### src/rtl/divfreq_pkg.sv
// Shared constants and helpers for the divfreq clock-divider bank.
package divfreq_pkg;

    // Default half-periods in system clocks (50 MHz: 10 Hz, 5 Hz, 1 kHz).
    localparam int DIV1_DEF = 2_500_000;
    localparam int DIV2_DEF = 5_000_000;
    localparam int DIV3_DEF = 25_000;

    // Counter width for a half-period of x cycles: max(1, clog2(x)).
    function automatic int cnt_width(input int x);
        int w;
        w = $clog2(x);
        return (w < 1) ? 1 : w;
    endfunction

endpackage

### src/rtl/divfreq_core.sv
// One divider channel: counts DIV system clocks per half-period and toggles a
// registered square wave. Optional single-cycle tick under DIVFREQ_TICK_EN.
module divfreq_core
    import divfreq_pkg::*;
#(
    parameter int DIV = DIV1_DEF
) (
    input  logic CLK,
    input  logic Clear,
    output logic clk_out
`ifdef DIVFREQ_TICK_EN
    ,
    output logic tick
`endif
);

    localparam int CW = cnt_width(DIV);
    localparam logic [CW-1:0] CntMax = CW'(DIV - 1);

    // A zero half-period has no meaning; refuse to elaborate.
    if (DIV < 1) begin : g_div_check
        $fatal(1, "divfreq_core: DIV must be >= 1 (got %0d)", DIV);
    end

    logic [CW-1:0] cnt_q, cnt_d;
    logic          out_q, out_d;
    logic          wrap;
`ifdef DIVFREQ_TICK_EN
    logic          tick_q, tick_d;
`endif

    // Next-state: wrap the counter and flip the output at the end of a half-period.
    always_comb begin
        wrap  = (cnt_q == CntMax);
        cnt_d = wrap ? '0 : cnt_q + CW'(1);
        out_d = wrap ? ~out_q : out_q;
`ifdef DIVFREQ_TICK_EN
        tick_d = wrap;
`endif
    end

    // State registers with synchronous clear.
    always_ff @(posedge CLK) begin
        if (Clear) begin
            cnt_q <= '0;
            out_q <= 1'b0;
`ifdef DIVFREQ_TICK_EN
            tick_q <= 1'b0;
`endif
        end else begin
            cnt_q <= cnt_d;
            out_q <= out_d;
`ifdef DIVFREQ_TICK_EN
            tick_q <= tick_d;
`endif
        end
    end

    assign clk_out = out_q;
`ifdef DIVFREQ_TICK_EN
    assign tick    = tick_q;
`endif

endmodule

### src/rtl/divfreq_bank.sv
// Bank of three independent clock dividers sharing one clock and clear.
// Define DIVFREQ_TICK_EN to add the tick1..tick3 single-cycle strobes.
module divfreq_bank
    import divfreq_pkg::*;
#(
    parameter int DIV1 = DIV1_DEF,
    parameter int DIV2 = DIV2_DEF,
    parameter int DIV3 = DIV3_DEF
) (
    input  logic CLK,
    input  logic Clear,
    output logic CLK_div,
    output logic CLK_div2,
    output logic CLK_div3
`ifdef DIVFREQ_TICK_EN
    ,
    output logic tick1,
    output logic tick2,
    output logic tick3
`endif
);

    divfreq_core #(.DIV(DIV1)) u_ch1 (
        .CLK     (CLK),
        .Clear   (Clear),
        .clk_out (CLK_div)
`ifdef DIVFREQ_TICK_EN
        ,
        .tick    (tick1)
`endif
    );

    divfreq_core #(.DIV(DIV2)) u_ch2 (
        .CLK     (CLK),
        .Clear   (Clear),
        .clk_out (CLK_div2)
`ifdef DIVFREQ_TICK_EN
        ,
        .tick    (tick2)
`endif
    );

    divfreq_core #(.DIV(DIV3)) u_ch3 (
        .CLK     (CLK),
        .Clear   (Clear),
        .clk_out (CLK_div3)
`ifdef DIVFREQ_TICK_EN
        ,
        .tick    (tick3)
`endif
    );

endmodule

### config.mk
export PLATFORM = asap7
export DESIGN_NAME = divfreq_bank
export DESIGN_NICKNAME = d
export VERILOG_FILES = /design/src/rtl/divfreq_pkg.sv /design/src/rtl/divfreq_core.sv /design/src/rtl/divfreq_bank.sv
export SDC_FILE = /design/constraint.sdc
export NUM_CORES = 1
export LEC_CHECK = 0
export BUFFER_PORTS_ARGS = -buffer_cell BUFx2_ASAP7_75t_R
export CAP_MARGIN = 0
export CORE_MARGIN = 0.5
export CORE_UTILIZATION = 50
export CORNER = TC
export DETAILED_ROUTE_END_ITERATION = 16
export PLACE_DENSITY = 0.74
export REMOVE_ABC_BUFFERS = 1
export SLEW_MARGIN = 30
export SYNTH_ARGS = -nofsm -noshare
export SYNTH_HDL_FRONTEND = slang
export SYNTH_SLANG_ARGS = --single-unit
export TNS_END_PERCENT = 30
### constraint.sdc
# times in ps, capacitances in fF
create_clock -name CLK -period 655 [get_ports CLK]
set_clock_uncertainty 10 [all_clocks]
set_input_delay 0 -clock CLK [delete_from_list [all_inputs] [get_ports CLK]]
set_output_delay 0 -clock CLK [all_outputs]
set_load 1 [all_outputs]
# Word level (Yosys, flattened, before mapping)
# Cells that the tools add are included.
dict set report totals {
  register_bits 63
  word_cells 18
}
dict set report op_classes {
  add_sub_neg 3
  n_eq_ne 3
  n_bitwise 3
  n_reduce_logical 3
}
# cell count
set ops {}
lappend ops {{$add 23x1->23 const B} 1}
lappend ops {{$eq 23x23->1 const B} 1}
lappend ops {{$add 22x1->22 const B} 1}
lappend ops {{$eq 22x22->1 const B} 1}
lappend ops {{$add 15x1->15 const B} 1}
lappend ops {{$eq 15x15->1 const B} 1}
lappend ops {{$reduce_or 2->1} 3}
lappend ops {{$not 1->1} 3}

# Logic depth before layout (Yosys ltp)
# Gate-level depths: netlist (run 1).
dict set report logic_depth {
  ltp_word 2
  mapped_depth 7
  ltp_nobuf 5
}

# By module
# From an unflattened synthesis (run 1), not the netlist that was laid out.
dict set report unflattened {
  hier_cells 299
  area_unflattened_um2 41.188
}
# module n_inst cells_per_inst area_per_inst_um2 seq_area_each_um2
set modules_own_cells {}
lappend modules_own_cells {{divfreq_core (u_ch2)} 1 110 15.484 6.998}
lappend modules_own_cells {{divfreq_core (u_ch1)} 1 114 15.265 6.707}
lappend modules_own_cells {{divfreq_core (u_ch3)} 1 75 10.439 4.666}

# Least setup slack after synthesis (run 1)
# OpenSTA, ideal clock, no wires.
dict set report synth_timing {
  path_kind {register -> register}
  startpoint {register u_ch1.cnt_q[0]}
  endpoint {register u_ch1.cnt_q[21]}
  setup_ps 17.3
  arrival_ps 298.2
  slack_ps 329.5
  path_stages_with_launch 8
  n_path_buf 2
  period_less_slack_ps 325.5
  cell_sequence {DFFHQNx1 > OR5x1 > BUFx2 > OR4x1 > BUFx3 > OR4x1 > XOR2x2 > AND2x2}
}
dict set report synth_via {
  elab_chain_len 2
  elab_cells_between_ends 3
}
# element line
set synth_rtl {}
lappend synth_rtl {{start, declared} divfreq_core.sv:25} ;# logic [CW-1:0] cnt_q, cnt_d;
lappend synth_rtl {{start signal, assigned} divfreq_core.sv:51} ;# cnt_q <= cnt_d;
lappend synth_rtl {{parallel branches: the longest is 2 deep, another holds $add 22x1->22} n/a}
# Parallel ways; which one is timed is not known.
# A chain may end at the register's enable or synchronous reset.

# Worst setup path after layout (run 1)
dict set report layout_timing {
  startpoint {register u_ch2.cnt_q[0]}
  endpoint {register u_ch2.cnt_q[19]}
}
dict set report layout_via {
  elab_chain_len 2
  elab_cells_between_ends 3
}
# element line
set layout_rtl {}
lappend layout_rtl {{start, declared} divfreq_core.sv:25}
lappend layout_rtl {{start signal, assigned} divfreq_core.sv:51}
lappend layout_rtl {{parallel branches: the longest is 2 deep, another holds $add 23x1->23} n/a}
# Parallel ways; which one is timed is not known.

==> metrics.txt, run 1 <==
status finished, final reports clean; xor and xnor area share after synthesis 7.279%; root buf cell BUFx2; top-area cell type share of the netlist area 46.09%; CP endpoint kind flip-flop; Seq cells post-synth 63; worst path cell trace OR4x1 > OR3x1 > OR4x1 > OA21x2 > OA211x2; min-delay worst type in2reg; simple-gate share of the synthesized area 36.06%; mapped cell area 39.86 µm²; Die Y-Extent 9.928 µm; vias per cell 6.581; Pleak 0.03926 µW; Max Fclk 2881 MHz; final setup TNS 0 ps; Gate Count Post-Synth 284; top cells by area, synth DFFHQNx1 (46%), AND3x1 (8.6%), OAI21x1 (5.3%); Final setup viols 0; Sink Count 63; Int Pwr 167.3 µW; Worst-path clk slew 36 ps; largest family of logic cells by synthesized area simple AND/OR/NAND/NOR gates; Yosys cell types 23; Critical Path Slowest Stage Cell DFFHQNx1; Max stage delay on crit path 73 ps; Port Buffers 4; peak supply drop 1.445 mV; area share of fa/ha/maj cells after synthesis 0%; routability cong. 0.5348; share of layout cells above drive strength 1 27.70%; worst slew pin tran 123.9 ps; fin nets 293; min cycle time layout 347.2 ps; CP Class reg2reg; DRT antenna net count 0; unrepaired setup endpoints after global routing no; Sw Pwr 50.88 µW; CP required 705 ps; FP Rows 32; most used cell, CP OR4x1; Iter 0 DRT Violations 42; top cells by count, synth DFFHQNx1 (63), AND3x1 (39), AND2x2 (23), NAND2x1 (23), OR3x1 (21); total core area 76.52 µm²; Clk pwr share 44.0%; vias in the first global route 2263; sequential power share 53.4%; post-DP HPWL 364.2 µm; routed len/inst 1.481 µm; area leader, netlist DFFHQNx1; die extent in x 9.928 µm; pin count of the biggest net entering global routing 21; WHS 5.095 ps; Bufs on Longest Clock Path 2; Num CTS Buffers 9; total gr overflow 0; Tot Pwr 218.3 µW; DIE AREA 98.57 µm²; Max Cap Violations 0; Pwr per Cell Area 5033 nW/µm²; starting density of the core 52.10%; drt first pass iters 4; # H-tree levels 3; DRC Markers 0; Mean Syn Cell Area 0.1404 µm²; global-route wire length before repair 946 µm; ys async rst share 0%; Rel. slew slack 61.27%; Compound-Gate Fraction of Synth Area 7.206%; Synth Flop Type DFFHQNx1; io pins 5; count leader, synth DFFHQNx1; wirelength, routed 533 µm; TritonCTS clock tree built; switching share of power 23.31%; critical path fanouts, max 20; Seq/Total Area, Yosys 46.09%; Arrival @ worst endpoint 397 ps; gr usage total 7.294%; Comb pwr share 2.5%; routed via count 2369; max-slew violations 0; utilization of the core after routing 56.67%; Final Cycle Share 53.00%; Layout area overhead 8.778%; Resize count post-CTS 0; Clock Latency Late Sink 65 ps; Final Hold Vio Count 0; YS warnings 1; diodes inserted 0; startpoint types flip-flop
## kinds of logic (layout without fill, tap and decap cells)
family,count (synthesis),after routing
and+or+nand+nor,156,156
DFF,63,63
AOI/OAI and AO/OA,25,25
buffers and inverters,22,34
xor gates and xnor gates,18,18
## critical path: cells and delay by family (launching register included)
kind             cells  cell delay (ps)
AO/OA/AOI/OAI        2              104
flip-flops           1               73
AND/OR/NAND/NOR      3              156
## layout by cell type (no fill, tap or decap), drive strengths merged, types with 7 or more instances in the layout
cell    Yosys  final
AND2       23     23
AND3       39     39
BUF        10     18
DFFHQN     63     63
INV        12     16
NAND2      23     23
OAI21      18     18
OR2        13     13
OR3        21     21
OR4        18     18
XNOR2       7      7
XOR2       11     11
## cell type report
| cell class | count | area (µm²) |
|---|---|---|
| sequential | 63 | 18.37 |
| clock inverter | 4 | 0.3645 |
| multi-input combinational | 199 | 20.15 |
| fill | 400 | 33.15 |
| timing repair buffer | 6 | 0.4374 |
| inverter | 12 | 0.5249 |
| clock buffer | 12 | 1.648 |
| tap | 64 | 1.866 |
## layer usage
layer  GRT usage [%]  share of wire [%]  wire length, µm
M2             17.47                 47              250
M3             13.15                 46              247
M4             1.863                3.4               18
M5             3.444                3.0               16
M6                 0                  0                0
M7                 0                  0                0
## power by group through the flow
| stage | sequential (µW) | combinational (µW) | clock, µW |
|---|---|---|---|
| floorplan | 122 | 4.63 | 0 |
| global placement | 122 | 5.33 | 0 |
| detailed placement | 122 | 5.34 | 0 |
| CTS | 117 | 5.59 | 96.7 |
| global route | 117 | 5.81 | 100 |
| finish | 117 | 5.55 | 96.1 |
## state kept, by name (all words and copies together), names as in the netlist
name and count:
u_ch1.clk_out 1, u_ch3.cnt_q 15, u_ch2.clk_out 1, u_ch2.cnt_q 23, u_ch1.cnt_q 22, u_ch3.clk_out 1
## stage by stage
step,setup slack [ps],area (µm²),cells
after global placement,315.0,41.20,342
after CTS,307.3,43.36,360
after floorplan,324.3,39.05,274
final,307.8,43.36,360
after global routing,297.4,43.36,360
after detailed placement,310.5,41.20,342
## worst paths after layout
path             startpoint              end  slack [ps]  cells past startpoint
min reg2reg  u_ch2.cnt_q[3]   u_ch2.cnt_q[3]          54                      2
min                   Clear  u_ch1.cnt_q[15]           5                      4
max          u_ch2.cnt_q[0]  u_ch2.cnt_q[19]         308                      5
max reg2reg  u_ch2.cnt_q[0]  u_ch2.cnt_q[19]         308                      5
## timing repair
item	CTS	global route
hold buffers	2	0
setup buffers	0	0
hold endpoints to repair	35	0
Note: power is estimated with default switching activity, not from simulation.
==> run 2, diff against run 1 <==
clock period = 360 ps   (was 655 ps; I/O delays follow)
==> run 2 against run 1 <==
Core utilization increased by 0.71 points. Largest cell class unchanged. Clock power increased by 60%. Die area unchanged. Critical endpoint is now u_ch2.cnt_q[20]. Combinational power increased by 120%. Sequential power increased by 81%. Cell count increased by 2.5%. Highest routed layer unchanged. Power increased by 73%.
==> metrics.txt, run 2 (synthesis results as in run 1) <==
status finished, final reports clean; setup slack after layout 17.55 ps; Arrival @ worst endpoint 389 ps; hold path start Clear; commonest non-fill, non-tap cell in the layout DFFHQNx1; min-delay worst type in2reg; io pins 5; most used cell, CP OR4x1; Critical Path Start u_ch2.cnt_q[0]; utilization of the core after routing 57.37%; starting density of the core 52.10%; Resize count post-CTS 0; max reg flops 23; Pleak 0.04009 µW; wirelength, routed 515 µm; routed len/inst 1.396 µm; pin count of the biggest net entering global routing 19; max-slew violations 0; Layout area overhead 10.13%; Iter 0 DRT Violations 29; Die Y-Extent 9.928 µm; min cycle time layout 342.5 ps; DRT antenna net count 0; r2r startpoint u_ch2.cnt_q[0]; # H-tree levels 3; worst path cell trace OR4x1 > OR3x1 > OR4x1 > OA21x2 > OA211x2; Num CTS Buffers 9; Critical Path Slowest Stage Cell DFFHQNx1; Clk pwr share 40.8%; post-DP HPWL 368.8 µm; global-route wire length before repair 921 µm; DRC Markers 0; total gr overflow 0; worst r2r path cells 5; Sw Pwr 79.47 µW; CP required 407 ps; peak supply drop 2.145 mV; M2 Routed Length 222 µm; unrepaired setup endpoints after global routing no; DIE AREA 98.57 µm²; Max stage delay on crit path 71 ps; diodes inserted 0; TritonCTS clock tree built; Pwr per Cell Area 8624 nW/µm²; routability cong. 0.5306; CP Class reg2reg; worst slew pin tran 81.18 ps; Comb pwr share 3.3%; Final Hold Vio Count 0; Rel. slew slack 74.63%; final setup TNS 0 ps; share of layout cells above drive strength 1 29.84%; Biggest register u_ch2.cnt_q; CP endpoint kind flip-flop; Clock Latency Late Sink 61 ps; sequential power share 55.9%; Final Cycle Share 95.13%; Max Fclk 2920 MHz; root buf cell BUFx2; critical path fanouts, max 18; biggest regs u_ch2.cnt_q x23, u_ch1.cnt_q x22, u_ch3.cnt_q x15; Port Buffers 4; drt first pass iters 4; gr usage total 7.138%; Int Pwr 299.1 µW; FP Rows 32; DP Worst Slack 25.81 ps; Max Cap Violations 0; DR WL M3 257 µm; Sink Count 63; Final setup viols 0; fin nets 302; M4 wire length 23 µm; startpoint types flip-flop; Bufs on Longest Clock Path 2; die extent in x 9.928 µm; switching share of power 20.99%; vias per cell 6.363; commonest non-fill, non-tap cells in the layout DFFHQNx1 (63), AND3x1 (39), NAND2x1 (23), AND2x2 (23), OR3x1 (21); Worst-path clk slew 31 ps; total core area 76.52 µm²; vias in the first global route 2264; routed via count 2348; worst hold stages 5
-- run 2: cell types whose count changed in the layout (fill, tap and decap cells not counted), sizes merged --
| cell | change |
|---|---|
| BUF | +13 |
| INV | -4 |
-- run 2: layout make-up --
type                            instances  area [µm²]
Clock buffer                           16       1.779
Tap cell                               64       1.866
Fill cell                             410       32.62
Multi-Input combinational cell        199       20.15
Timing Repair Buffer                   15       1.210
Inverter                               12      0.5249
Sequential cell                        63       18.37
-- run 2: metal layers --
metal | vias up | track usage (%) | share of wire [%]
M4 | 14 | 2.733 | 4.5
M5 | 0 | 2.497 | 2.3
M7 | - | 0 | 0
M1 | 1019 | - | -
M3 | 61 | 13.76 | 50
M2 | 1254 | 15.94 | 43
M6 | 0 | 0 | 0
-- run 2: path summary, 6_finish.rpt --
kind         slack (ps)               to
min reg2reg          56   u_ch2.cnt_q[3]
min                   4  u_ch1.cnt_q[21]
max reg2reg          18  u_ch2.cnt_q[20]
max                  18  u_ch2.cnt_q[20]
-- run 2: power groups by stage --
stage	registers [µW]	logic (µW)	clock network [µW]
floorplan	221	8.40	0
global placement	221	11.7	0
detailed placement	221	11.9	0
CTS	212	12.5	156
global route	212	13.0	162
finish	212	12.4	154
-- run 2: metrics by stage --
step                instances  area (µm²)  power [µW]  hold WS, ps
floorplan                 274       39.05       229.6        18.80
global placement          350       41.90       232.6        39.90
detailed placement        350       41.90       232.9        40.25
CTS                       369       43.90       380.7        1.608
global route              369       43.90       387.1       0.6044
finish                    369       43.90       378.6        4.346
-- run 2: critical path: cells and delay by family, from the launching register on --
family / cells / cell delay [ps]
and+or+nand+nor: 3 / 154
AOI/OAI and AO/OA: 2 / 100
DFF: 1 / 71
-- run 2: timing repair --
item / CTS / global route
setup buffers: 0 / 0
hold buffers: 3 / 0
endpoints found under the hold margin: 43 / 0
==> run 3, diff against run 2 <==
--- a/config.mk
+++ b/config.mk
@@ -8,5 +8,4 @@
 export BUFFER_PORTS_ARGS = -buffer_cell BUFx2_ASAP7_75t_R
 export CAP_MARGIN = 0
-export CORE_MARGIN = 0.5
 export CORE_UTILIZATION = 50
 export CORNER = TC
--- a/constraint.sdc
+++ b/constraint.sdc
@@ -4,3 +4,3 @@
 set_input_delay 0 -clock CLK [delete_from_list [all_inputs] [get_ports CLK]]
 set_output_delay 0 -clock CLK [all_outputs]
-set_load 1 [all_outputs]
+set_load 5 [all_outputs]
==> run 3 against run 2 <==
Combinational power down 7%. Cell count down 0.81%. Via count up 1.6%. First-iteration DRC count up 66%. Power up 2.0%.
==> metrics.txt, run 3 (synthesis results as in run 1) <==
Die Y-Extent 10.93 µm; worst slew pin tran 88.13 ps; TritonCTS clock tree built; vias in the first global route 2275; root buf cell BUFx2; commonest non-fill, non-tap cells in the layout DFFHQNx1 (63), AND3x1 (39), NAND2x1 (23), AND2x2 (23), OR3x1 (21); Biggest register u_ch2.cnt_q; Final Cycle Share 95.84%; total core area 76.52 µm²; Rel. slew slack 72.46%; uppermost layer routed M5; WHS 9.782 ps; startpoint types flip-flop; routed via count 2386; CP endpoint kind flip-flop; commonest non-fill, non-tap cell in the layout DFFHQNx1; max reg flops 23; Iter 0 DRT Violations 48; FP Rows 32; Sink Count 63; pin count of the biggest net entering global routing 21; starting density of the core 52.10%; min cycle time layout 345.0 ps; utilization of the core after routing 57.18%; Pwr per Cell Area 8826 nW/µm²; Max Cap Violations 0; biggest regs u_ch2.cnt_q x23, u_ch1.cnt_q x22, u_ch3.cnt_q x15; Port Buffers 4; M2 Routed Length 225 µm; final setup TNS 0 ps; share of layout cells above drive strength 1 29.14%; peak supply drop 3.377 mV; drt first pass iters 2; CP required 406 ps; Layout area overhead 9.765%; gr usage total 5.722%; CP Class reg2reg; DRT antenna net count 0; DR WL M3 254 µm; post-DP HPWL 364.7 µm; Num CTS Buffers 9; status finished, final reports clean; total gr overflow 0; global-route wire length before repair 921 µm; M4 wire length 25 µm; Pleak 0.03996 µW; vias per cell 6.519; DRC Markers 0; wirelength, routed 516 µm; fin nets 299; Final setup viols 0; io pins 5; DP Cell Count 348; die extent in x 10.93 µm; Final Hold Vio Count 0; Tot Pwr 386.2 µW; Resize count post-CTS 0; Max Fclk 2898 MHz; diodes inserted 0; DIE AREA 119.4 µm²; Clock Latency Late Sink 62 ps; Worst-path clk slew 33 ps; post-CTS setup buffers 0; Cell Count, Final, Fillers Out 366; min-delay worst type in2reg; routability cong. 0.5399; Arrival @ worst endpoint 391 ps; Post-CTS Hold Buffers 2; critical path fanouts, max 20; unrepaired setup endpoints after global routing no; routed len/inst 1.410 µm; max-slew violations 0; # H-tree levels 3; Bufs on Longest Clock Path 2
==> run 3: power breakdown <==
| group | leakage, µW | switching, µW | total [µW] | internal, µW |
|---|---|---|---|---|
| Combinational | 0.0238 | 5.47 | 11.5 | 5.99 |
| Clock | 0.00235 | 72.0 | 163 | 90.9 |
| Sequential | 0.0138 | 3.25 | 212 | 209 |
==> run 3: cell type report <==
class,instances,area (µm²)
fill,403,32.76
timing repair buffer,12,0.9623
multi-input combinational,199,20.15
inverter,12,0.5249
tap,64,1.866
sequential,63,18.37
clock buffer,16,1.881
==> run 3: routing by layer <==
layer	vias to the layer above	GRT usage, %
M1	1014	-
M2	1295	12.54
M3	63	11.14
M4	14	2.493
M5	0	1.794
M6	0	0
M7	-	0
==> run 3: path summary, 6_finish.rpt <==
kind / from / end / slack (ps) / cells past startpoint
min reg2reg: u_ch2.cnt_q[3] / u_ch2.cnt_q[3] / 55 / 2
min: Clear / u_ch2.cnt_q[5] / 10 / 5
max reg2reg: u_ch2.cnt_q[1] / u_ch2.cnt_q[20] / 15 / 5
max: u_ch2.cnt_q[1] / u_ch2.cnt_q[20] / 15 / 5
==> run 3: critical path: stages, from the launching register on <==
cell and delay (ps):
DFFHQNx1 69, OR4x1 59, OR3x1 46, OR4x1 49
OA21x2 51, OA211x2 53
==> run 3: stage by stage <==
step	area [µm²]	setup WS (ps)
after CTS	43.75	17.09
after global routing	43.75	5.481
after floorplan	39.05	29.34
after global placement	41.73	29.82
final	43.75	14.99
after detailed placement	41.73	25.06
